Note: the PDK is modified. The flow below ran on ASAP7 with modified .lib files, in which the cells' delays, pin capacitances and power were randomly rescaled. The results are therefore not those of the original ASAP7. The other PDK files (.lef, .gds, wire RC) are unchanged.

==> config.mk <==
export PLATFORM = asap7
export DESIGN_NAME = fixed_divider_flat
export DESIGN_NICKNAME = d
export VERILOG_FILES = /design/src/rtl/fixed_divider_if.sv /design/src/rtl/fixed_divider.sv /design/src/flat_wrapper.sv
export SDC_FILE = /design/constraint.sdc
export NUM_CORES = 1
export LEC_CHECK = 0
export BUFFER_PORTS_ARGS = -buffer_cell BUFx3_ASAP7_75t_R
export CAP_MARGIN = 20
export CORE_MARGIN = 1.2
export CORE_UTILIZATION = 50
export CORNER = TC
export DETAILED_ROUTE_END_ITERATION = 16
export PLACE_DENSITY = 0.71
export SYNTH_ARGS = -nofsm -noshare
export SYNTH_HDL_FRONTEND = slang
export SYNTH_SLANG_ARGS = --single-unit
export TC_NLDM_LIB_FILES = /design/modified/asap7sc7p5t_AO_RVT_TT_nldm_211120.lib /design/modified/asap7sc7p5t_INVBUF_RVT_TT_nldm_220122.lib /design/modified/asap7sc7p5t_OA_RVT_TT_nldm_211120.lib /design/modified/asap7sc7p5t_SIMPLE_RVT_TT_nldm_211120.lib /design/modified/asap7sc7p5t_SEQ_RVT_TT_nldm_220123.lib
export TNS_END_PERCENT = 10
==> constraint.sdc <==
# times in ps, capacitances in fF
create_clock -name clk -period 1610 [get_ports clk]
set_input_delay 241.5 -clock clk [delete_from_list [all_inputs] [get_ports clk]]
set_output_delay 241.5 -clock clk [all_outputs]
set_load 2 [all_outputs]
==> src/rtl/fixed_divider_if.sv <==
// Purpose: start/busy/done handshake bundle for the 8.8 fixed-point divider.
// Latency: n/a (wires only).
// Backpressure: none; the requester waits for busy low / done before reusing the unit.
//
// Ports carried:
//   start    - request a division (requester -> divider)
//   num1     - dividend, fixed point (requester -> divider)
//   num2     - divisor, fixed point (requester -> divider)
//   busy     - iteration sequence in progress (divider -> requester)
//   done     - one-cycle completion pulse (divider -> requester)
//   result   - quotient, truncated toward zero (divider -> requester)
//   overflow - quotient integer part does not fit (divider -> requester)
//   div_zero - divisor was zero (divider -> requester)
interface fixed_divider_if #(
    parameter int WIDTH = 16
);
    logic             start;
    logic [WIDTH-1:0] num1;
    logic [WIDTH-1:0] num2;
    logic             busy;
    logic             done;
    logic [WIDTH-1:0] result;
    logic             overflow;
    logic             div_zero;

    modport master (
        output start, num1, num2,
        input  busy, done, result, overflow, div_zero
    );

    modport slave (
        input  start, num1, num2,
        output busy, done, result, overflow, div_zero
    );
endinterface

==> src/rtl/fixed_divider.sv <==
// Purpose: sequential unsigned restoring divider for WIDTH-bit fixed point with FRAC fraction bits.
// Latency: WIDTH+FRAC edges from accepted start to done (1 edge for a zero divisor).
// Backpressure: start is taken only in IDLE/DONE; a start while busy is dropped, not queued.
//
// Ports:
//   clk  - clock, all state changes on the rising edge
//   rst  - synchronous active-high reset, overrides everything including an in-flight division
//   dif  - slave side of fixed_divider_if (start/num1/num2 in; busy/done/result/overflow/div_zero out)
module fixed_divider #(
    parameter int WIDTH = 16,
    parameter int FRAC  = 8
) (
    input  logic            clk,
    input  logic            rst,
    fixed_divider_if.slave  dif
);
    localparam int ITER = WIDTH + FRAC;
    localparam int CW   = $clog2(ITER);

    typedef enum logic [1:0] {IDLE, CALC, DONE} state_t;

    state_t           state;
    // Dividend bits shift out of the top while quotient bits shift in at the
    // bottom; after ITER steps the register holds the full quotient.
    logic [ITER-1:0]  dq;
    logic [WIDTH:0]   rem;
    logic [WIDTH-1:0] dvsr;
    logic [CW-1:0]    cnt;

    logic             busy_q;
    logic             done_q;
    logic [WIDTH-1:0] result_q;
    logic             ovf_q;
    logic             dz_q;

    // One restoring step. The trial value is kept two bits wider than the
    // divisor so the borrow out of the subtraction is a clean "trial < divisor".
    logic [WIDTH+1:0] trial;
    logic [WIDTH+1:0] diff;
    logic             q_bit;
    logic [WIDTH:0]   rem_nxt;
    logic [ITER-1:0]  dq_nxt;

    always_comb begin
        trial   = {rem, dq[ITER-1]};
        diff    = trial - {2'b00, dvsr};
        q_bit   = ~diff[WIDTH+1];
        rem_nxt = q_bit ? diff[WIDTH:0] : trial[WIDTH:0];
        dq_nxt  = {dq[ITER-2:0], q_bit};
    end

    always_ff @(posedge clk) begin
        if (rst) begin
            state    <= IDLE;
            dq       <= '0;
            rem      <= '0;
            dvsr     <= '0;
            cnt      <= '0;
            busy_q   <= 1'b0;
            done_q   <= 1'b0;
            result_q <= '0;
            ovf_q    <= 1'b0;
            dz_q     <= 1'b0;
        end else begin
            case (state)
                IDLE, DONE: begin
                    done_q <= 1'b0;
                    state  <= IDLE;
                    if (dif.start) begin
                        if (dif.num2 == '0) begin
                            // Zero divisor: report saturated result immediately.
                            state    <= DONE;
                            done_q   <= 1'b1;
                            result_q <= '1;
                            ovf_q    <= 1'b1;
                            dz_q     <= 1'b1;
                        end else begin
                            state  <= CALC;
                            busy_q <= 1'b1;
                            dq     <= {dif.num1, {FRAC{1'b0}}};
                            dvsr   <= dif.num2;
                            rem    <= '0;
                            cnt    <= '0;
                        end
                    end
                end
                CALC: begin
                    rem <= rem_nxt;
                    dq  <= dq_nxt;
                    cnt <= cnt + 1'b1;
                    if (cnt == CW'(ITER - 1)) begin
                        state    <= DONE;
                        busy_q   <= 1'b0;
                        done_q   <= 1'b1;
                        result_q <= dq_nxt[WIDTH-1:0];
                        ovf_q    <= |dq_nxt[ITER-1:WIDTH];
                        dz_q     <= 1'b0;
                    end
                end
                default: begin
                    state  <= IDLE;
                    busy_q <= 1'b0;
                    done_q <= 1'b0;
                end
            endcase
        end
    end

    assign dif.busy     = busy_q;
    assign dif.done     = done_q;
    assign dif.result   = result_q;
    assign dif.overflow = ovf_q;
    assign dif.div_zero = dz_q;
endmodule

==> src/flat_wrapper.sv <==
// flat-port wrapper written by rule: the top's interface ports become plain ports
module fixed_divider_flat 
#(
    parameter int WIDTH = 16,
    parameter int FRAC  = 8
)
  (clk, rst, dif_start, dif_num1, dif_num2, dif_busy, dif_done, dif_result, dif_overflow, dif_div_zero);
  fixed_divider_if #(.WIDTH(WIDTH)) dif_i ();
  input  logic clk;
  input  logic rst;
  input wire logic [$bits(dif_i.start)-1:0] dif_start;
  input wire logic [$bits(dif_i.num1)-1:0] dif_num1;
  input wire logic [$bits(dif_i.num2)-1:0] dif_num2;
  output wire logic [$bits(dif_i.busy)-1:0] dif_busy;
  output wire logic [$bits(dif_i.done)-1:0] dif_done;
  output wire logic [$bits(dif_i.result)-1:0] dif_result;
  output wire logic [$bits(dif_i.overflow)-1:0] dif_overflow;
  output wire logic [$bits(dif_i.div_zero)-1:0] dif_div_zero;
  assign dif_i.start = dif_start;
  assign dif_i.num1 = dif_num1;
  assign dif_i.num2 = dif_num2;
  assign dif_busy = dif_i.busy;
  assign dif_done = dif_i.done;
  assign dif_result = dif_i.result;
  assign dif_overflow = dif_i.overflow;
  assign dif_div_zero = dif_i.div_zero;
  fixed_divider #(.WIDTH(WIDTH), .FRAC(FRAC)) u_core (.clk(clk), .rst(rst), .dif(dif_i));
endmodule
==> asap7_excerpts/config.mk <==
# From asap7/config.mk (excerpt)
# A value set with ?= is a default, which the design's own settings replace.
export DONT_USE_CELLS          = *x1p*_ASAP7* *xp*_ASAP7*
export DONT_USE_CELLS          += SDF* ICG*
export MIN_ROUTING_LAYER       ?= M2
export MIN_CLK_ROUTING_LAYER   ?= M4
export MAX_ROUTING_LAYER       ?= M7
==> asap7_excerpts/tech.lef <==
# From asap7/lef/asap7_tech_1x_201209.lef (excerpt)
LAYER M1
  TYPE ROUTING ;
  DIRECTION VERTICAL ;
  PITCH 0.036 ;
  WIDTH 0.018 ;
END M1
LAYER M2
  TYPE ROUTING ;
  DIRECTION HORIZONTAL ;
  WIDTH 0.018 ;
  PITCH 0.045 0.036 ;
END M2
LAYER M3
  TYPE ROUTING ;
  DIRECTION VERTICAL ;
  PITCH 0.036 ;
  WIDTH 0.018 ;
END M3
LAYER M4
  TYPE ROUTING ;
  DIRECTION HORIZONTAL ;
  PITCH 0.048 ;
  WIDTH 0.024 ;
END M4
LAYER M5
  TYPE ROUTING ;
  DIRECTION VERTICAL ;
  PITCH 0.048 ;
  WIDTH 0.024 ;
END M5
LAYER M6
  TYPE ROUTING ;
  DIRECTION HORIZONTAL ;
  PITCH 0.064 ;
  WIDTH 0.032 ;
END M6
LAYER M7
  TYPE ROUTING ;
  DIRECTION VERTICAL ;
  PITCH 0.064 ;
  WIDTH 0.032 ;
  TYPE ROUTING ;
  DIRECTION VERTICAL ;
END M7
# From asap7/lef/asap7sc7p5t_28_R_1x_220121a.lef (excerpt)
SITE asap7sc7p5t
  CLASS CORE ;
  SIZE 0.054 BY 0.270 ;
END asap7sc7p5t
==> asap7_excerpts/setRC.tcl <==
# From asap7/setRC.tcl (excerpt)
# kohm/um and fF/um, for estimates until the routed wires are extracted.
set_layer_rc -layer M2 -resistance 4.62311E-02 -capacitance 1.84542E-01
set_layer_rc -layer M3 -resistance 3.63251E-02 -capacitance 1.53955E-01
set_layer_rc -layer M4 -resistance 2.03083E-02 -capacitance 1.89434E-01
set_layer_rc -layer M5 -resistance 1.93005E-02 -capacitance 1.71593E-01
set_layer_rc -layer M6 -resistance 1.18619E-02 -capacitance 1.76146E-01
set_layer_rc -layer M7 -resistance 1.25311E-02 -capacitance 1.47030E-01
set_wire_rc -signal -resistance 3.23151E-02 -capacitance 1.73323E-01
set_wire_rc -clock -resistance 5.13971E-02 -capacitance 1.44549E-01
==> asap7_excerpts/modified/cells.lib <==
/* modified .lib (not the original values) */
/* An excerpt, not the whole library; the values are the modified ones that the flow read. Cells:
   for some kinds of gate, the type with the most total area after synthesis of run 1. It also
   covers part of the worst setup path after layout of run 1. Some of that path's arcs have their
   delay table, with only the index points near the path's slews and loads. The other tables are
   samples, cut to their first index points. Units and nominal conditions, the same in each file,
   are given once. Everything else is left out. */
/* /design/modified/asap7sc7p5t_AO_RVT_TT_nldm_211120.lib (modified) */
library (asap7sc7p5t_AO_RVT_TT_nldm_211120) {
  delay_model : table_lookup;
  capacitive_load_unit (1,ff);
  leakage_power_unit : "1pW";
  time_unit : "1ps";
  voltage_unit : "1V";
  nom_voltage : 0.7;
  lu_table_template (delay_template_7x7_x1) {
    variable_1 : input_net_transition;
    variable_2 : total_output_net_capacitance;
  }
  cell (AOI211x1_ASAP7_75t_R) {
    area : 0.17496;
    leakage_power () {
      value : 213.888;
    }
    pin (Y) {
      direction : output;
      function : "(!A1 * !B * !C) + (!A2 * !B * !C)";
    }
    pin (A1) {
      direction : input;
      capacitance : 0.689936;
    }
    pin (A2) {
      direction : input;
      capacitance : 0.760249;
    }
    pin (B) {
      direction : input;
      capacitance : 0.739764;
    }
    pin (C) {
      direction : input;
      capacitance : 0.80992;
    }
  }
  cell (AOI21x1_ASAP7_75t_R) {
    area : 0.11664;
    pin (Y) {
      direction : output;
      function : "(!A1 * !B) + (!A2 * !B)";
      timing () {
        related_pin : "A1";
        timing_sense : negative_unate;
        timing_type : combinational;
        cell_rise (delay_template_7x7_x1) {
          index_1 ("20, 40, 80");
          index_2 ("0.36, 0.72");
          values ( \
            "18.9583, 22.021", \
            "23.4207, 27.1669", \
            "29.4788, 34.3992" \
          );
        }
      }
    }
    pin (A1) {
      direction : input;
      capacitance : 0.934517;
    }
    pin (A2) {
      direction : input;
      capacitance : 0.809163;
    }
    pin (B) {
      direction : input;
      capacitance : 0.952871;
    }
  }
}
/* /design/modified/asap7sc7p5t_INVBUF_RVT_TT_nldm_220122.lib (modified) */
library (asap7sc7p5t_INVBUF_RVT_TT_nldm_211120) {
  lu_table_template (delay_template_7x7_x1) {
    variable_1 : input_net_transition;
    variable_2 : total_output_net_capacitance;
  }
  power_lut_template (power_template_7x7_x1) {
    variable_1 : input_transition_time;
    variable_2 : total_output_net_capacitance;
  }
  cell (BUFx2_ASAP7_75t_R) {
    area : 0.0729;
    leakage_power () {
      value : 388.814;
    }
    pin (Y) {
      direction : output;
      function : "A";
      internal_power () {
        related_pin : "A";
        rise_power (power_template_7x7_x1) {
          index_1 ("5, 10, 20");
          index_2 ("1.44, 2.88, 5.76");
          values ( \
            "0.180745, 0.189388, 0.197193", \
            "0.176954, 0.18488, 0.193719", \
            "0.169063, 0.174123, 0.179798" \
          );
        }
      }
    }
    pin (A) {
      direction : input;
      capacitance : 0.491537;
    }
  }
  cell (BUFx3_ASAP7_75t_R) {
    area : 0.08748;
    pin (Y) {
      direction : output;
      function : "A";
      timing () {
        related_pin : "A";
        timing_sense : positive_unate;
        timing_type : combinational;
        cell_rise (delay_template_7x7_x1) {
          index_1 ("160, 320");
          index_2 ("5.76, 11.52, 23.04, 46.08");
          values ( \
            "76.5145, 88.7944, 112.55, 159.94", \
            "96.2217, 108.878, 132.472, 179.583" \
          );
        }
      }
    }
    pin (A) {
      direction : input;
      capacitance : 0.579223;
    }
  }
  cell (INVx1_ASAP7_75t_R) {
    area : 0.04374;
    leakage_power () {
      value : 109.48;
    }
    pin (Y) {
      direction : output;
      function : "!A";
      timing () {
        related_pin : "A";
        timing_sense : negative_unate;
        timing_type : combinational;
        cell_rise (delay_template_7x7_x1) {
          index_1 ("5, 10, 20");
          index_2 ("0.72, 1.44, 2.88");
          values ( \
            "6.76901, 9.64443, 15.264", \
            "8.52537, 11.3836, 16.9666", \
            "11.3613, 14.9632, 20.7413" \
          );
        }
      }
    }
    pin (A) {
      direction : input;
      capacitance : 0.551736;
    }
  }
}
/* /design/modified/asap7sc7p5t_OA_RVT_TT_nldm_211120.lib (modified) */
library (asap7sc7p5t_OA_RVT_TT_nldm_211120) {
  lu_table_template (delay_template_7x7_x1) {
    variable_1 : input_net_transition;
    variable_2 : total_output_net_capacitance;
  }
  power_lut_template (power_template_7x7_x1) {
    variable_1 : input_transition_time;
    variable_2 : total_output_net_capacitance;
  }
  cell (OA211x2_ASAP7_75t_R) {
    area : 0.11664;
    leakage_power () {
      value : 354.919;
    }
    pin (Y) {
      direction : output;
      function : "(A1 * B * C) + (A2 * B * C)";
      timing () {
        related_pin : "A1";
        timing_sense : positive_unate;
        timing_type : combinational;
        cell_rise (delay_template_7x7_x1) {
          index_1 ("5, 10, 20");
          index_2 ("1.44, 2.88");
          values ( \
            "27.0912, 31.4026", \
            "28.5422, 32.859", \
            "31.7295, 36.0307" \
          );
        }
      }
      internal_power () {
        related_pin : "C";
        when : "(!A1 * A2 * B)";
        rise_power (power_template_7x7_x1) {
          index_1 ("5, 10, 20");
          index_2 ("1.44, 2.88, 5.76");
          values ( \
            "0.136838, 0.141333, 0.147076", \
            "0.135405, 0.140001, 0.146138", \
            "0.134384, 0.138628, 0.144396" \
          );
        }
      }
    }
    pin (A1) {
      direction : input;
      capacitance : 0.375831;
    }
    pin (A2) {
      direction : input;
      capacitance : 0.398019;
    }
    pin (B) {
      direction : input;
      capacitance : 0.303235;
    }
    pin (C) {
      direction : input;
      capacitance : 0.31143;
    }
  }
}
/* /design/modified/asap7sc7p5t_SIMPLE_RVT_TT_nldm_211120.lib (modified) */
library (asap7sc7p5t_SIMPLE_RVT_TT_nldm_211120) {
  lu_table_template (delay_template_7x7_x1) {
    variable_1 : input_net_transition;
    variable_2 : total_output_net_capacitance;
  }
  cell (AND2x2_ASAP7_75t_R) {
    area : 0.08748;
    leakage_power () {
      value : 280.1;
    }
    pin (Y) {
      direction : output;
      function : "(A * B)";
      timing () {
        related_pin : "A";
        timing_sense : positive_unate;
        timing_type : combinational;
        cell_rise (delay_template_7x7_x1) {
          index_1 ("5, 10");
          index_2 ("1.44, 2.88, 5.76");
          values ( \
            "31.5908, 37.4161, 47.537", \
            "33.56, 39.3677, 49.5276" \
          );
        }
      }
    }
    pin (A) {
      direction : input;
      capacitance : 0.454326;
    }
    pin (B) {
      direction : input;
      capacitance : 0.494743;
    }
  }
  cell (MAJx2_ASAP7_75t_R) {
    area : 0.13122;
    leakage_power () {
      value : 426.711;
    }
    pin (Y) {
      direction : output;
      function : "(A * B) + (A * C) + (B * C)";
      timing () {
        related_pin : "A";
        timing_sense : positive_unate;
        timing_type : combinational;
        cell_rise (delay_template_7x7_x1) {
          index_1 ("5, 10, 20");
          index_2 ("1.44, 2.88, 5.76");
          values ( \
            "24.2052, 28.5004, 35.7932", \
            "25.8529, 30.1395, 37.432", \
            "29.4659, 33.7358, 41.0274" \
          );
        }
      }
    }
    pin (A) {
      direction : input;
      capacitance : 0.460166;
    }
    pin (B) {
      direction : input;
      capacitance : 0.868337;
    }
    pin (C) {
      direction : input;
      capacitance : 0.738438;
    }
  }
  cell (NAND2x1_ASAP7_75t_R) {
    area : 0.08748;
    leakage_power () {
      value : 138.678;
    }
    pin (Y) {
      direction : output;
      function : "(!A) + (!B)";
    }
    pin (A) {
      direction : input;
      capacitance : 0.881263;
    }
    pin (B) {
      direction : input;
      capacitance : 0.881395;
    }
  }
  cell (NAND3x1_ASAP7_75t_R) {
    area : 0.16038;
    pin (Y) {
      direction : output;
      function : "(!A) + (!B) + (!C)";
      timing () {
        related_pin : "C";
        timing_sense : negative_unate;
        timing_type : combinational;
        cell_rise (delay_template_7x7_x1) {
          index_1 ("40, 80");
          index_2 ("11.52, 23.04");
          values ( \
            "120.211, 197.379", \
            "146.597, 223.752" \
          );
        }
      }
    }
    pin (A) {
      direction : input;
      capacitance : 1.15129;
    }
    pin (B) {
      direction : input;
      capacitance : 1.12169;
    }
    pin (C) {
      direction : input;
      capacitance : 1.07512;
    }
  }
  cell (NOR2x1_ASAP7_75t_R) {
    area : 0.08748;
    leakage_power () {
      value : 215.005;
    }
    pin (Y) {
      direction : output;
      function : "(!A * !B)";
      timing () {
        related_pin : "A";
        timing_sense : negative_unate;
        timing_type : combinational;
        cell_rise (delay_template_7x7_x1) {
          index_1 ("5, 10, 20");
          index_2 ("0.72, 1.44, 2.88");
          values ( \
            "12.8197, 16.695, 24.3296", \
            "14.8966, 18.8025, 26.4767", \
            "18.1941, 22.5404, 30.2558" \
          );
        }
      }
    }
    pin (A) {
      direction : input;
      capacitance : 0.971319;
    }
    pin (B) {
      direction : input;
      capacitance : 0.986665;
    }
  }
  cell (OR3x1_ASAP7_75t_R) {
    area : 0.08748;
    leakage_power () {
      value : 225.233;
    }
    pin (Y) {
      direction : output;
      function : "(A) + (B) + (C)";
    }
    pin (A) {
      direction : input;
      capacitance : 0.585594;
    }
    pin (B) {
      direction : input;
      capacitance : 0.547531;
    }
    pin (C) {
      direction : input;
      capacitance : 0.547815;
    }
  }
  cell (OR4x1_ASAP7_75t_R) {
    area : 0.10206;
    pin (Y) {
      direction : output;
      function : "(A) + (B) + (C) + (D)";
      timing () {
        related_pin : "D";
        timing_sense : positive_unate;
        timing_type : combinational;
        cell_fall (delay_template_7x7_x1) {
          index_1 ("10, 20, 40");
          index_2 ("0.72, 1.44");
          values ( \
            "63.687, 70.5453", \
            "66.8378, 73.7315", \
            "72.6044, 79.478" \
          );
        }
      }
    }
    pin (A) {
      direction : input;
      capacitance : 0.590213;
    }
    pin (B) {
      direction : input;
      capacitance : 0.546336;
    }
    pin (C) {
      direction : input;
      capacitance : 0.542299;
    }
    pin (D) {
      direction : input;
      capacitance : 0.56156;
    }
  }
  cell (XNOR2x2_ASAP7_75t_R) {
    area : 0.16038;
    leakage_power () {
      value : 546.4;
    }
    pin (Y) {
      direction : output;
      function : "(A * B) + (!A * !B)";
      timing () {
        related_pin : "A";
        timing_sense : positive_unate;
        timing_type : combinational;
        when : "B";
        cell_rise (delay_template_7x7_x1) {
          index_1 ("5, 10, 20");
          index_2 ("1.44, 2.88");
          values ( \
            "31.9521, 37.3444", \
            "33.6367, 39.0284", \
            "36.917, 42.2908" \
          );
        }
      }
    }
    pin (A) {
      direction : input;
      capacitance : 0.719765;
    }
    pin (B) {
      direction : input;
      capacitance : 0.695858;
    }
  }
}
/* /design/modified/asap7sc7p5t_SEQ_RVT_TT_nldm_220123.lib (modified) */
library (asap7sc7p5t_SEQ_RVT_TT_nldm_220123) {
  lu_table_template (delay_template_7x7) {
    variable_1 : input_net_transition;
    variable_2 : total_output_net_capacitance;
  }
  power_lut_template (passive_power_template_7x1) {
    variable_1 : input_transition_time;
  }
  cell (DFFHQNx1_ASAP7_75t_R) {
    area : 0.2916;
    leakage_power () {
      value : 353.795;
    }
    pin (QN) {
      direction : output;
      function : "IQN";
      timing () {
        related_pin : "CLK";
        timing_sense : non_unate;
        timing_type : rising_edge;
        cell_rise (delay_template_7x7) {
          index_1 ("5, 10, 20");
          index_2 ("0.72, 1.44");
          values ( \
            "87.2072, 96.2708", \
            "90.417, 99.4908", \
            "96.4775, 105.554" \
          );
        }
      }
    }
    pin (CLK) {
      direction : input;
      capacitance : 0.469989;
      internal_power () {
        when : "(!D * !QN)";
        fall_power (passive_power_template_7x1) {
          index_1 ("5, 10, 20");
          values ( \
            "0.470546, 0.467732, 0.462895" \
          );
        }
      }
    }
    pin (D) {
      direction : input;
      capacitance : 0.553234;
    }
    ff (IQN,IQNN) {
      clocked_on : "CLK";
      next_state : "!D";
    }
  }
}
(results with the modified .lib)
# ---- After elaboration in Yosys (flattened, before gate mapping)
# Index checks and enable logic that the tools add are counted.
dict set report totals {
  ff_bits 84
  inputBits 35
  wordCells 61
}
dict set report op_classes {
  addsub 2
  eq_ne 7
  mux 31
  bitwise_logic 2
  n_reduce_logical 9
}
# cell n
set op_table {}
lappend op_table {{17-bit two-way mux} 3}
lappend op_table {{16-bit two-way mux} 3}
lappend op_table {{24-bit two-way mux} 2}
lappend op_table {{24-bit case mux with 2 select lines} 1}
lappend op_table {{17-bit case mux with 2 select lines} 1}
lappend op_table {{16-bit case mux with 2 select lines} 1}
lappend op_table {{18-bit by 16-bit subtractor with 18-bit output} 1}
lappend op_table {{16-bit logical NOT} 1}
lappend op_table {{5-bit two-way mux} 2}
lappend op_table {{5-bit case mux with 2 select lines} 1}
lappend op_table {{1-bit two-way mux} 9}
lappend op_table {{3-bit AND reduction} 3}
lappend op_table {{1-bit case mux with 2 select lines} 4}
lappend op_table {{8-bit OR reduction} 1}
lappend op_table {{2-bit two-way mux} 3}
lappend op_table {{5-bit by 1-bit adder with 5-bit output (second input constant)} 1}
lappend op_table {{5-bit == test (second input constant)} 1}
lappend op_table {{2-bit by 1-bit inequality test with 1-bit output (second input constant)} 2}
lappend op_table {{2-bit inequality test (second input constant)} 2}
lappend op_table {{2-bit case mux with 2 select lines} 1}
lappend op_table {{4-bit AND reduction} 1}
lappend op_table {{2-bit by 1-bit == test with 1-bit output (second input constant)} 1}
lappend op_table {{2-bit == test (second input constant)} 1}
lappend op_table {{2-bit logical NOT} 1}
lappend op_table {{3 further kinds} 4}

# ---- Logic depth before layout (Yosys ltp)
# Gate-level depths: netlist of run 1.
dict set report logic_depth {
  ltp_word 4
  depth_mapped 13
  mapped_depth_nobuf 11
}

# ---- Worst setup path after synthesis of run 1
# No wires, ideal clock.
dict set report synth_path {
  kind {input to register}
  from {input dif_num2[6]}
  to {register u_core.dq[1]}
  setup_ps 38.8
  t_arrival_ps 693.8
  required_time_ps 1571.2
  setup_slack_ps 877.3
  cell_stages 9
  path_buffers 2
  path_cell_list {OR4x1 > OR5x1 > OR3x1 > AND3x1 > BUFx2 > BUFx2 > OR3x1 > OA21x2 > NOR2x1}
}
dict set report synth_between {
  elab_chain_cells 3
}
# item line_no
set synth_rtl {}
lappend synth_rtl {{start, declared} flat_wrapper.sv:13} ;# input wire logic [$bits(dif_i.num2)-1:0] dif_num2;
lappend synth_rtl {{16-bit logical NOT} fixed_divider.sv:70} ;# if (dif.num2 == '0) begin
lappend synth_rtl {{2-bit inequality test (no line)} -}
lappend synth_rtl {{3-bit AND reduction (no line)} -}
lappend synth_rtl {{end signal, assigned} fixed_divider.sv:80} ;# dq <= {dif.num1, {FRAC{1'b0}}};
lappend synth_rtl {{end signal, assigned} fixed_divider.sv:89} ;# dq <= dq_nxt;
lappend synth_rtl {{end, declared} fixed_divider.sv:25} ;# logic [ITER-1:0] dq;
# Every way passes these cells.
# A chain may end at the register's enable or synchronous reset.

# ---- Worst setup path after layout of run 1
dict set report layout_path {
  from {input dif_num2[6]}
  to {register u_core.cnt[1]}
}
dict set report layout_between {
  elab_chain_cells 3
}
# item line_no
set layout_rtl {}
lappend layout_rtl {{16-bit logical NOT} fixed_divider.sv:70}
lappend layout_rtl {{2-bit inequality test (no line)} -}
lappend layout_rtl {{3-bit AND reduction (no line)} -}
lappend layout_rtl {{end signal, assigned} fixed_divider.sv:90} ;# cnt <= cnt + 1'b1;
lappend layout_rtl {{end, declared} fixed_divider.sv:28} ;# logic [CW-1:0] cnt;
# Every way passes these cells.

# ---- Use of the excerpt's cells after synthesis of run 1
# lib_cell n area_um2
set synth_cells_by_type {}
lappend synth_cells_by_type {DFFHQNx1 83 24.203}
lappend synth_cells_by_type {OA211x2 41 4.782}
lappend synth_cells_by_type {BUFx2 49 3.572}
lappend synth_cells_by_type {NAND2x1 38 3.324}
lappend synth_cells_by_type {AOI211x1 18 3.149}
lappend synth_cells_by_type {INVx1 67 2.931}
lappend synth_cells_by_type {XNOR2x2 18 2.887}
lappend synth_cells_by_type {OR3x1 27 2.362}
lappend synth_cells_by_type {AND2x2 23 2.012}
lappend synth_cells_by_type {NOR2x1 12 1.050}
lappend synth_cells_by_type {AOI21x1 7 0.816}
lappend synth_cells_by_type {BUFx3 8 0.700}
lappend synth_cells_by_type {OR4x1 4 0.408}
lappend synth_cells_by_type {MAJx2 3 0.394}
lappend synth_cells_by_type {NAND3x1 1 0.160}
lappend synth_cells_by_type {{other types (27)} 145 18.006}
lappend synth_cells_by_type {total 544 70.757}

# ---- Slew, load and delay along the final worst setup path of run 1
# Loads are pin plus wire capacitance. Wire resistance can move a delay away from a plain table lookup.
dict set report layout_path_start {
  kind {input to register}
  input_arrival_ps 241.5
}
# lib_cell pins edge_in_out input_wire_delay_ps input_slew_ps fanout output_load_fF cell_delay_ps
set layout_path_arcs {}
lappend layout_path_arcs {BUFx3 {A -> Y} {fall -> fall} 0.0 0.1 2 1.12 22.5}
lappend layout_path_arcs {OR4x1 {D -> Y} {fall -> fall} 0.1 11.3 1 0.62 63.2}
lappend layout_path_arcs {OR5x1 {E -> Y} {fall -> fall} 0.0 22.0 1 1.10 86.4}
lappend layout_path_arcs {OR3x1 {A -> Y} {fall -> fall} 0.2 31.9 3 2.63 70.0}
lappend layout_path_arcs {NAND3x1 {C -> Y} {fall -> rise} 0.4 43.1 17 12.51 127.5}
lappend layout_path_arcs {BUFx3 {A -> Y} {rise -> rise} 1.2 216.7 22 16.67 104.0}
lappend layout_path_arcs {NAND2x1 {B -> Y} {rise -> fall} 0.5 91.3 7 5.18 71.5}
lappend layout_path_arcs {AO21x1 {A1 -> Y} {fall -> fall} 0.4 101.4 1 1.09 70.0}
lappend layout_path_arcs {AOI21x1 {A1 -> Y} {fall -> rise} 0.1 24.1 1 0.66 22.5}
dict set report layout_path_end {
  t_arrival_ps 881.8
  required_time_ps 1681.4
  setup_slack_ps 799.6
}

(results with the modified .lib)
==> results of run 1 <==
registers in the layout, indices dropped and copies added, names as in the netlist:
register and count:
u_core.rem 17, u_core.dif.div_zero 1, u_core.cnt 5, u_core.dvsr 16, u_core.dif.busy 1, u_core.dq 24
u_core.dif.result 16, u_core.dif.overflow 1, u_core.state 2
logic make-up after synthesis:
kind of cell    synth area share [%]
compound gates                  29.7
flops                           34.2
buf+inv                         10.5
simple gates                    19.4
xor+xnor                        5.46
fa+ha+maj                      0.845
cell type report:
class                      count  area [sq um]  share of cell area (%)
multi-input combinational    335          39.1                    51.0
sequential                    83          24.2                    31.6
timing repair buffer          57          4.99                    6.50
inverter                      68          2.99                    3.90
tap                           86          2.51                    3.27
clock buffer                  14          2.46                    3.21
clock inverter                 2         0.394                   0.513
placed cells by master, fill, tap and decap left out, types with 5 or more instances in the layout:
cell type  count
AO32x1        10
NAND2x1       38
AO21x1        15
AND2x2        23
AO221x1       17
AOI21x1        7
AOI211x1      18
OA211x2       41
OR3x1         27
OR2x2         12
OA31x2        11
BUFx3         57
DFFHQNx1      83
BUFx4          9
OAI21x1        8
XNOR2x2       18
AO22x1         5
AND3x1        20
OA21x2        16
INVx1         67
XOR2x2         5
NOR2x1        12
worst min path at each step:
stage,startpoint,to,depth (start not counted)
floorplan,u_core.dif.div_zero$_SDFFE_PP0P_,u_core.dif.div_zero$_SDFFE_PP0P_,2
CTS,u_core.dif.result[5]$_SDFFE_PP0P_,u_core.dif.result[5]$_SDFFE_PP0P_,2
detailed placement,u_core.dif.overflow$_SDFFE_PP0P_,u_core.dif.overflow$_SDFFE_PP0P_,2
global placement,u_core.dif.result[0]$_SDFFE_PP0P_,u_core.dif.result[0]$_SDFFE_PP0P_,2
finish,u_core.dif.result[0]$_SDFFE_PP0P_,u_core.dif.result[0]$_SDFFE_PP0P_,2
global route,u_core.dif.div_zero$_SDFFE_PP0P_,u_core.dif.div_zero$_SDFFE_PP0P_,2
routing by layer:
metal,GRT usage [%],vias to the layer above,wire [um]
M1,-,1911,-
M2,17.8,2677,522
M3,15.5,273,648
M4,2.36,53,115
M5,2.82,0,50
M6,0,0,0
M7,0,-,0
power groups by stage:
stage | logic, uW | clock network (uW) | registers [uW]
6_report | 45.5 | 54.7 | 57.8
5_1_grt | 47.9 | 56.9 | 58.1
4_1_cts | 45.3 | 55.1 | 57.8
3_5_place_dp | 45.1 | 0 | 60.0
3_3_place_gp | 44.6 | 0 | 60.0
2_1_floorplan | 42.1 | 0 | 59.3
metrics by stage:
step	power, uW	hold WS (ps)
6_report	158	108
3_3_place_gp	105	110
3_5_place_dp	105	110
4_1_cts	158	108
5_1_grt	163	112
2_1_floorplan	101	106
worst min-delay path: stages, from the launching register on:
cell and delay (ps):
DFFHQNx1 100, INVx1 12, OA211x2 32
==> flow_summary.yaml, run 1 <==
status:
  status: "finished clean"
timing:
  drv_slew: 0
  setup-tns-final_ps: 0
  fin_crit_sh_pct: 50.3
  hold_viol: 0
  slew_headroom_pct: 23.9
  finalSetupViolCount: 0
  rsz0062_at_grt: "no"
  max_clock_freq_ghz: 1.23
  tightest_slew_ps: 244
  min_period_ps: 810
  final.setup.worst_slack_ps: 800
  fin_worst_skew_ps: 6.11
power:
  p_sw_share_pct: 31.1
  cellPowerDensity_nw_per_um2: 2060
  clockPowerShare_pct: 34.6
  internal_power_uw: 109
  leakage_uw: 0.139
  p_switching_uw: 49.2
  p_seq_share_pct: 36.6
  ir_worst_vdd_v: 0.000656
  pwr-share-comb_pct: 28.8
final_layout:
  fin_cells: 645
  finalCoreUtilization_pct: 55.9
  num_antenna_cells: 0
  final_cell_area_sq_um: 76.7
  drive_above_1_share_pct: 37.6
  layout-area-overhead-vs-synth_pct: 8.39
  final_nets: 590
  n_fill_cell: 721
floorplanning:
  die-area_sq_um: 204
  rows: 43
  fp.dieW_um: 14.3
  coreArea_sq_um: 137
  start_util_pct: 51.5
  ios: 55
  die_h_um: 14.3
placement:
  place_inst: 629
  placed_area_sq_um: 73.8
  numPortBuffers: 54
  place_congestion: 0.537
  detailed_place_hpwl_um: 927
  place_ws_ps: 692
routing:
  drt-pass1-iter-count: 4
  drtIter0Drc: 197
  vias: 4914
  vias_per_cell: 7.62
  drc_errors: 0
  wl_per_cell_um: 2.07
  drt_wl_total_mm: 1.34
  antenna_left: 0
grt:
  grtUsageTotal_pct: 7.92
  grt_pass1_vias: 4501
  grt_remaining_overflow: 0
  grt_pass1_wl_mm: 2.16
  grt_max_degree: 49
critical_path:
  cpPeakStageDelay_ps: 127
  cpMostUsedCell: "BUFx3"
  cp_top_family: "simple AND/OR/NAND/NOR gates"
  cp.depth: 9
  crit_type: "in -> reg"
  end_kind: "flop"
  critPathArrivalTime_ps: 882
  start_kind: "input pin"
  slowest_stage: "NAND3x1"
  worst-path-buf-inv: 2
  r2r_start: "u_core.dq[23]$_SDFFE_PP0P_"
  cp_cell_sequence: "BUFx3 > OR4x1 > OR5x1 > OR3x1 > NAND3x1 > BUFx3 > NAND2x1 > AO21x1 > AOI21x1"
  reg2reg_to: "u_core.rem[13]$_SDFFE_PP0P_"
  worstSetupStartpoint: "dif_num2[6]"
  crit_path_end: "u_core.cnt[1]$_SDFFE_PP0P_"
  worstRegToRegCells: 10
  worst-path-max-fanout: 22
  rrSetupSlack_ps: 838
  critPathRequiredTime_ps: 1681
yosys:
  syn_area_per_cell_sq_um: 0.130
  synth_flop_cell: "DFFHQNx1"
  synth_warnings: 1
  synth_commonest_cells: "83 x DFFHQNx1, 67 x INVx1, 49 x BUFx2"
  synth_fp_nets: 580
  synth-seq-cells: 83
  ys_top_cells_by_area: "DFFHQNx1 34%, OA211x2 6.8%, BUFx2 5.0%"
  netlist_area_sq_um: 70.8
  synth.distinct_cells: 42
  yosys.area.top_type_share_pct: 34.2
  seq_area_frac_synth_pct: 34.2
  syn-instance-count: 544
  yosysMostFrequentCell: "DFFHQNx1"
  synth_area_leader_cell: "DFFHQNx1"
  synth-async-reset-ratio_pct: 0
clock_tree:
  postCtsSetupBuffers: 0
  cts_buffer_depth: 2
  clkTransAtPathRegs_ps: 41
  clock-sinks: 83
  cts_buffers: 9
  clk_latency_ps: 105
  cts_resized: 0
  hold_buffers: 0
  cts_tree: "built"
  htreeDepth: 3
  cts-root-buf: "BUFx4"
min_path:
  hold_class: "reg -> reg"
run:
  maxCapViolations: 0
Note: power is estimated with default switching activity, not from simulation.
==> run 2: changes to the inputs <==
--- a/config.mk
+++ b/config.mk
@@ -5,6 +5,7 @@
 export SDC_FILE = /design/constraint.sdc
 export NUM_CORES = 1
 export LEC_CHECK = 0
+export ABC_AREA = 1
 export BUFFER_PORTS_ARGS = -buffer_cell BUFx3_ASAP7_75t_R
 export CAP_MARGIN = 20
 export CORE_MARGIN = 1.2
==> constraint.sdc (replaced) <==
# times in ps, capacitances in fF
create_clock -name clk -period 800 [get_ports clk]
set_input_delay 120 -clock clk [delete_from_list [all_inputs] [get_ports clk]]
set_output_delay 120 -clock clk [all_outputs]
set_load 2 [all_outputs]
(results with the modified .lib)
==> flow_summary.yaml, run 2 <==
timing:
  fin_crit_sh_pct: 71.1
  hold_viol: 0
  rsz0062_at_grt: "no"
  fin_worst_skew_ps: 7.44
  final.setup.worst_slack_ps: 231
  max_clock_freq_ghz: 1.76
  drv_slew: 0
  tightest_slew_ps: 258
  slew_headroom_pct: 19.2
  min_period_ps: 569
  finalSetupViolCount: 0
  setup-tns-final_ps: 0
routing:
  vias_per_cell: 6.35
  drt-pass1-iter-count: 3
  drc_errors: 0
  wl_m4_um: 112
  dr_wl_m3_um: 711
  wl_m2_um: 514
  vias: 5382
  wl_per_cell_um: 1.63
  antenna_left: 0
  drtIter0Drc: 89
  drt_wl_total_mm: 1.38
placement:
  placed_area_sq_um: 83.1
  numPortBuffers: 54
  place_ws_ps: 229
  detailed_place_hpwl_mm: 1.03
  place_congestion: 0.550
min_path:
  holdPathStages: 2
  hold_path_startpoint: "dif_num2[7]"
  hold_class: "in -> reg"
  worstHoldEndpoint: "u_core.dvsr[7]$_SDFFE_PP0P_"
yosys:
  synth_flop_cell: "DFFHQNx1"
  synth_area_leader_cell: "DFFHQNx1"
  synth_fp_nets: 765
  synth_commonest_cells: "190 x INVx1, 109 x OAI21x1, 92 x NOR2x1"
  synth.distinct_cells: 29
  seq_area_frac_synth_pct: 30.5
  syn-instance-count: 729
  synth-seq-cells: 83
  netlist_area_sq_um: 79.2
  synth_warnings: 1
  ys_top_cells_by_area: "DFFHQNx1 31%, OAI21x1 16%, INVx1 10%"
  syn_area_per_cell_sq_um: 0.109
  synth-async-reset-ratio_pct: 0
  yosys.area.top_type_share_pct: 30.5
  yosysMostFrequentCell: "INVx1"
final_layout:
  largest_reg_flops: 24
  final_common_cell: "INVx1"
  layout_common_cells: "189 x INVx1, 109 x OAI21x1, 92 x NOR2x1"
  drive_above_1_share_pct: 19.3
  regMostFlops: "u_core.dq"
  layout-area-overhead-vs-synth_pct: 7.86
  final_nets: 787
  n_fill_cell: 848
  final_cell_area_sq_um: 85.5
  reg_top3: "u_core.dq: 24 flops, u_core.rem: 17 flops"
  num_antenna_cells: 0
clock_tree:
  postCtsSetupBuffers: 0
  clk_latency_ps: 107
  hold_buffers: 0
  cts_buffer_depth: 2
  cts_tree: "built"
  cts_resized: 0
  clkTransAtPathRegs_ps: 41
  clock-sinks: 83
  cts_buffers: 9
  cts-root-buf: "BUFx4"
  htreeDepth: 3
floorplanning:
  start_util_pct: 50.9
  die_h_um: 15.0
  rows: 46
  die-area_sq_um: 225
  ios: 55
  coreArea_sq_um: 156
  fp.dieW_um: 15.0
grt:
  use_m4_pct: 2.54
  grt_remaining_overflow: 0
  grt_pass1_wl_mm: 2.34
  grt_busiest_layer: "M3"
  grt_max_degree: 63
  gr-usage-m3_pct: 16.7
  grt_pass1_vias: 5308
  m2_usage_pct: 16.1
  grtUsageTotal_pct: 7.82
critical_path:
  r2r_start: "u_core.dq[23]$_SDFFE_PP0P_"
  cpPeakStageDelay_ps: 137
  cp_cell_sequence: "INVx1 > NOR2x1 > FAx1 > OAI21x1 > INVx1 > OAI21x1 > OAI21x1 > INVx1 > OAI21x1 > NOR3x1 > OAI21x1 > NOR2x1 > OAI21x1 > INVx1"
  worst-path-max-fanout: 17
  cp_top_family: "compound AO/OA/AOI/OAI gates"
  worstRegToRegCells: 14
  start_kind: "flop"
  rrSetupSlack_ps: 231
  reg2reg_to: "u_core.rem[13]$_SDFFE_PP0P_"
  critPathRequiredTime_ps: 910
  critPathArrivalTime_ps: 679
  cpMostUsedCell: "OAI21x1"
  crit_type: "reg -> reg"
  end_kind: "flop"
  worst-path-buf-inv: 4
  slowest_stage: "DFFHQNx1"
run:
  maxCapViolations: 0
power:
  ir_worst_vdd_v: 0.00113
  p_sw_share_pct: 38.7
  clockPowerShare_pct: 25.6
  p_seq_share_pct: 37.5
  p_switching_uw: 127
  leakage_uw: 0.142
  total_power_uw: 329
  internal_power_uw: 202
  cellPowerDensity_nw_per_um2: 3850
  pwr-share-comb_pct: 36.9
status:
  status: "finished clean"
==> run 2: cell count changes after synthesis, sizes merged, moves of 21 or more <==
| cell | change |
|---|---|
| AO21 | +25 |
| OR3 | -24 |
| OA211 | -21 |
| INV | +123 |
| NAND2 | +23 |
| NOR2 | +80 |
| OAI21 | +101 |
==> run 2: how the worst max path moves through the flow <==
stage	cells after the start	slack, ps	to	from
2_1_floorplan	16	293	u_core.rem[12]$_SDFFE_PP0P_	u_core.dq[23]$_SDFFE_PP0P_
3_3_place_gp	9	238	u_core.cnt[2]$_SDFFE_PP0P_	dif_num2[10]
3_5_place_dp	9	229	u_core.cnt[2]$_SDFFE_PP0P_	dif_num2[10]
4_1_cts	14	232	u_core.rem[13]$_SDFFE_PP0P_	u_core.dq[23]$_SDFFE_PP0P_
5_1_grt	14	197	u_core.rem[13]$_SDFFE_PP0P_	u_core.dq[23]$_SDFFE_PP0P_
6_report	14	231	u_core.rem[13]$_SDFFE_PP0P_	u_core.dq[23]$_SDFFE_PP0P_
==> run 2: layout make-up <==
class	instances	area, sq um	area share [%]
multi-input cells	407	42.7	50.0
flip-flops and latches	83	24.2	28.3
inverters	191	8.38	9.81
repair buffers	59	5.16	6.04
well taps	92	2.68	3.14
clock buffers	12	1.50	1.76
clock inverters	4	0.816	0.955
==> run 2: power groups by stage <==
| stage | combinational (uW) | clock [uW] | sequential [uW] |
|---|---|---|---|
| after global placement | 120 | 0 | 128 |
| after global routing | 130 | 88.8 | 124 |
| final | 121 | 84.4 | 123 |
| after CTS | 122 | 85.5 | 123 |
| after floorplan | 108 | 0 | 126 |
| after detailed placement | 121 | 0 | 128 |
==> run 2: logic make-up after synthesis <==
group | after synthesis | synth area share, %
and+or+nand+nor | 178 | 20.2
xor gates and xnor gates | 22 | 4.45
buffers and inverters | 239 | 15.5
adders and majority gates | 4 | 0.754
AOI/OAI and AO/OA | 203 | 28.5
DFF | 83 | 30.5
==> run 2: metal layers <==
layer,part of all wire [%],up-vias
M7,0,-
M6,0,0
M5,2.9,0
M4,8.1,45
M3,52,228
M2,37,2852
M1,-,2257
==> run 2: through the flow <==
| stage | utilization [%] | hold slack, ps | cells |
|---|---|---|---|
| floorplan | - | 84.2 | 729 |
| global placement | 53.4 | 87.4 | 832 |
| detailed placement | 53.4 | 87.7 | 832 |
| CTS | 54.9 | 25.3 | 848 |
| global route | 54.9 | 21.3 | 848 |
| finish | 54.9 | 30.2 | 848 |
==> run 3: changes to the inputs <==
==> constraint.sdc (replaced) <==
# times in ps, capacitances in fF
create_clock -name clk -period 590 [get_ports clk]
set_input_delay 88.5 -clock clk [delete_from_list [all_inputs] [get_ports clk]]
set_output_delay 88.5 -clock clk [all_outputs]
set_load 2 [all_outputs]
(results with the modified .lib)
==> flow_summary.yaml, run 3 (same netlist as run 2, synthesis figures left out) <==
critical_path:
  critPathRequiredTime_ps: 678
  worst-path-max-fanout: 10
  worstSetupStartpoint: "u_core.cnt[0]$_SDFFE_PP0P_"
  critPathArrivalTime_ps: 645
  crit_type: "reg -> reg"
  start_kind: "flop"
  r2r_start: "u_core.cnt[0]$_SDFFE_PP0P_"
  end_kind: "flop"
routing:
  dr_wl_m3_um: 714
  wl_m4_um: 99
  drt-pass1-iter-count: 4
  antenna_left: 0
  drc_errors: 0
  vias_per_cell: 6.23
  drt_wl_total_mm: 1.41
  drtIter0Drc: 120
  vias: 5411
  wl_per_cell_um: 1.62
  wl_m2_um: 553
final_layout:
  layout-area-overhead-vs-synth_pct: 9.70
  regMostFlops: "u_core.dq"
  num_antenna_cells: 0
  layout_common_cells: "189 x INVx1, 109 x OAI21x1, 92 x NOR2x1"
  fin_cells: 868
  n_fill_cell: 860
  drive_above_1_share_pct: 21.4
  largest_reg_flops: 24
  final_nets: 808
  final_common_cell: "INVx1"
  reg_top3: "u_core.dq: 24 flops, u_core.rem: 17 flops"
clock_tree:
  cts_tree: "built"
  cts_buffer_depth: 2
  postCtsSetupBuffers: 0
  cts-root-buf: "BUFx4"
  clk_latency_ps: 106
  cts_resized: 0
  hold_buffers: 17
  cts_buffers: 9
  clock-sinks: 83
  clkTransAtPathRegs_ps: 42
  htreeDepth: 3
power:
  clockPowerShare_pct: 22.5
  internal_power_uw: 259
  pwr-share-comb_pct: 38.9
  leakage_uw: 0.146
  p_switching_uw: 174
  p_seq_share_pct: 38.6
  ir_worst_vdd_v: 0.00166
  p_sw_share_pct: 40.2
  total_power_uw: 433
  cellPowerDensity_nw_per_um2: 4980
placement:
  place_inst: 836
  place_ws_ps: 39.8
  numPortBuffers: 54
  detailed_place_hpwl_mm: 1.04
  place_congestion: 0.568
timing:
  final.setup.worst_slack_ps: 33.2
  finalSetupViolCount: 0
  max_clock_freq_ghz: 1.80
  slew_headroom_pct: 17.7
  hold_viol: 0
  setup-tns-final_ps: 0
  fin_crit_sh_pct: 94.4
  fin_worst_skew_ps: 7.14
  hold_slack_ps: 13.9
  tightest_slew_ps: 263
  min_period_ps: 557
  drv_slew: 0
  rsz0062_at_grt: "no"
run:
  maxCapViolations: 0
floorplanning:
  start_util_pct: 50.9
  rows: 46
  die-area_sq_um: 225
  ios: 55
  coreArea_sq_um: 156
  fp.dieW_um: 15.0
  die_h_um: 15.0
grt:
  grt_pass1_wl_mm: 2.38
  grt_remaining_overflow: 0
  grt_pass1_vias: 5281
  grt_max_degree: 63
  grtUsageTotal_pct: 7.99
min_path:
  hold_class: "in -> reg"
  hold_path_startpoint: "dif_num1[11]"
status:
  status: "finished clean"
-- run 3: area by class of cell --
class / instances / area (sq um) / share of cell area [%]
clock buffer: 10 / 1.04 / 1.19
clock inverter: 5 / 0.919 / 1.06
tap: 92 / 2.68 / 3.09
sequential: 83 / 24.2 / 27.8
inverter: 191 / 8.38 / 9.64
multi-input combinational: 407 / 42.7 / 49.1
timing repair buffer: 80 / 6.98 / 8.03
-- run 3: through the flow --
| stage | utilization [%] | cell area (sq um) |
|---|---|---|
| after detailed placement | 53.8 | 83.7 |
| after global placement | 53.8 | 83.7 |
| after CTS | 55.9 | 86.9 |
| final | 55.9 | 86.9 |
| after floorplan | - | 79.2 |
| after global routing | 55.9 | 86.9 |
-- run 3: routing by layer --
| metal | track usage [%] | up-vias | share of wire [%] |
|---|---|---|---|
| M3 | 16.8 | 223 | 51 |
| M1 | - | 2298 | - |
| M4 | 2.91 | 46 | 7.0 |
| M2 | 17.0 | 2844 | 39 |
| M7 | 0 | - | 0 |
| M6 | 0 | 0 | 0 |
| M5 | 1.89 | 0 | 2.8 |
-- run 3: power groups by stage --
stage | Combinational (uW) | Sequential (uW) | Clock, uW
after floorplan | 147 | 171 | 0
after global placement | 164 | 173 | 0
after detailed placement | 166 | 173 | 0
after CTS | 169 | 167 | 99.3
after global routing | 179 | 168 | 105
final | 168 | 167 | 97.4
-- run 3: worst paths after layout --
path	end	slack, ps	depth (start not counted)
max reg2reg	u_core.dif.result[10]$_SDFFE_PP0P_	33	7
max	u_core.dif.result[10]$_SDFFE_PP0P_	33	7
min	u_core.dq[19]$_SDFFE_PP0P_	14	5
min reg2reg	u_core.dif.result[5]$_SDFFE_PP0P_	91	1
-- run 3: worst max-delay path, stage by stage (launching register included) --
cell and delay [ps]:
DFFHQNx1 134, OR3x1 79, OR3x1 73, NAND2x1 46
NAND2x1 75, BUFx3 73, AO21x1 46, INVx1 10
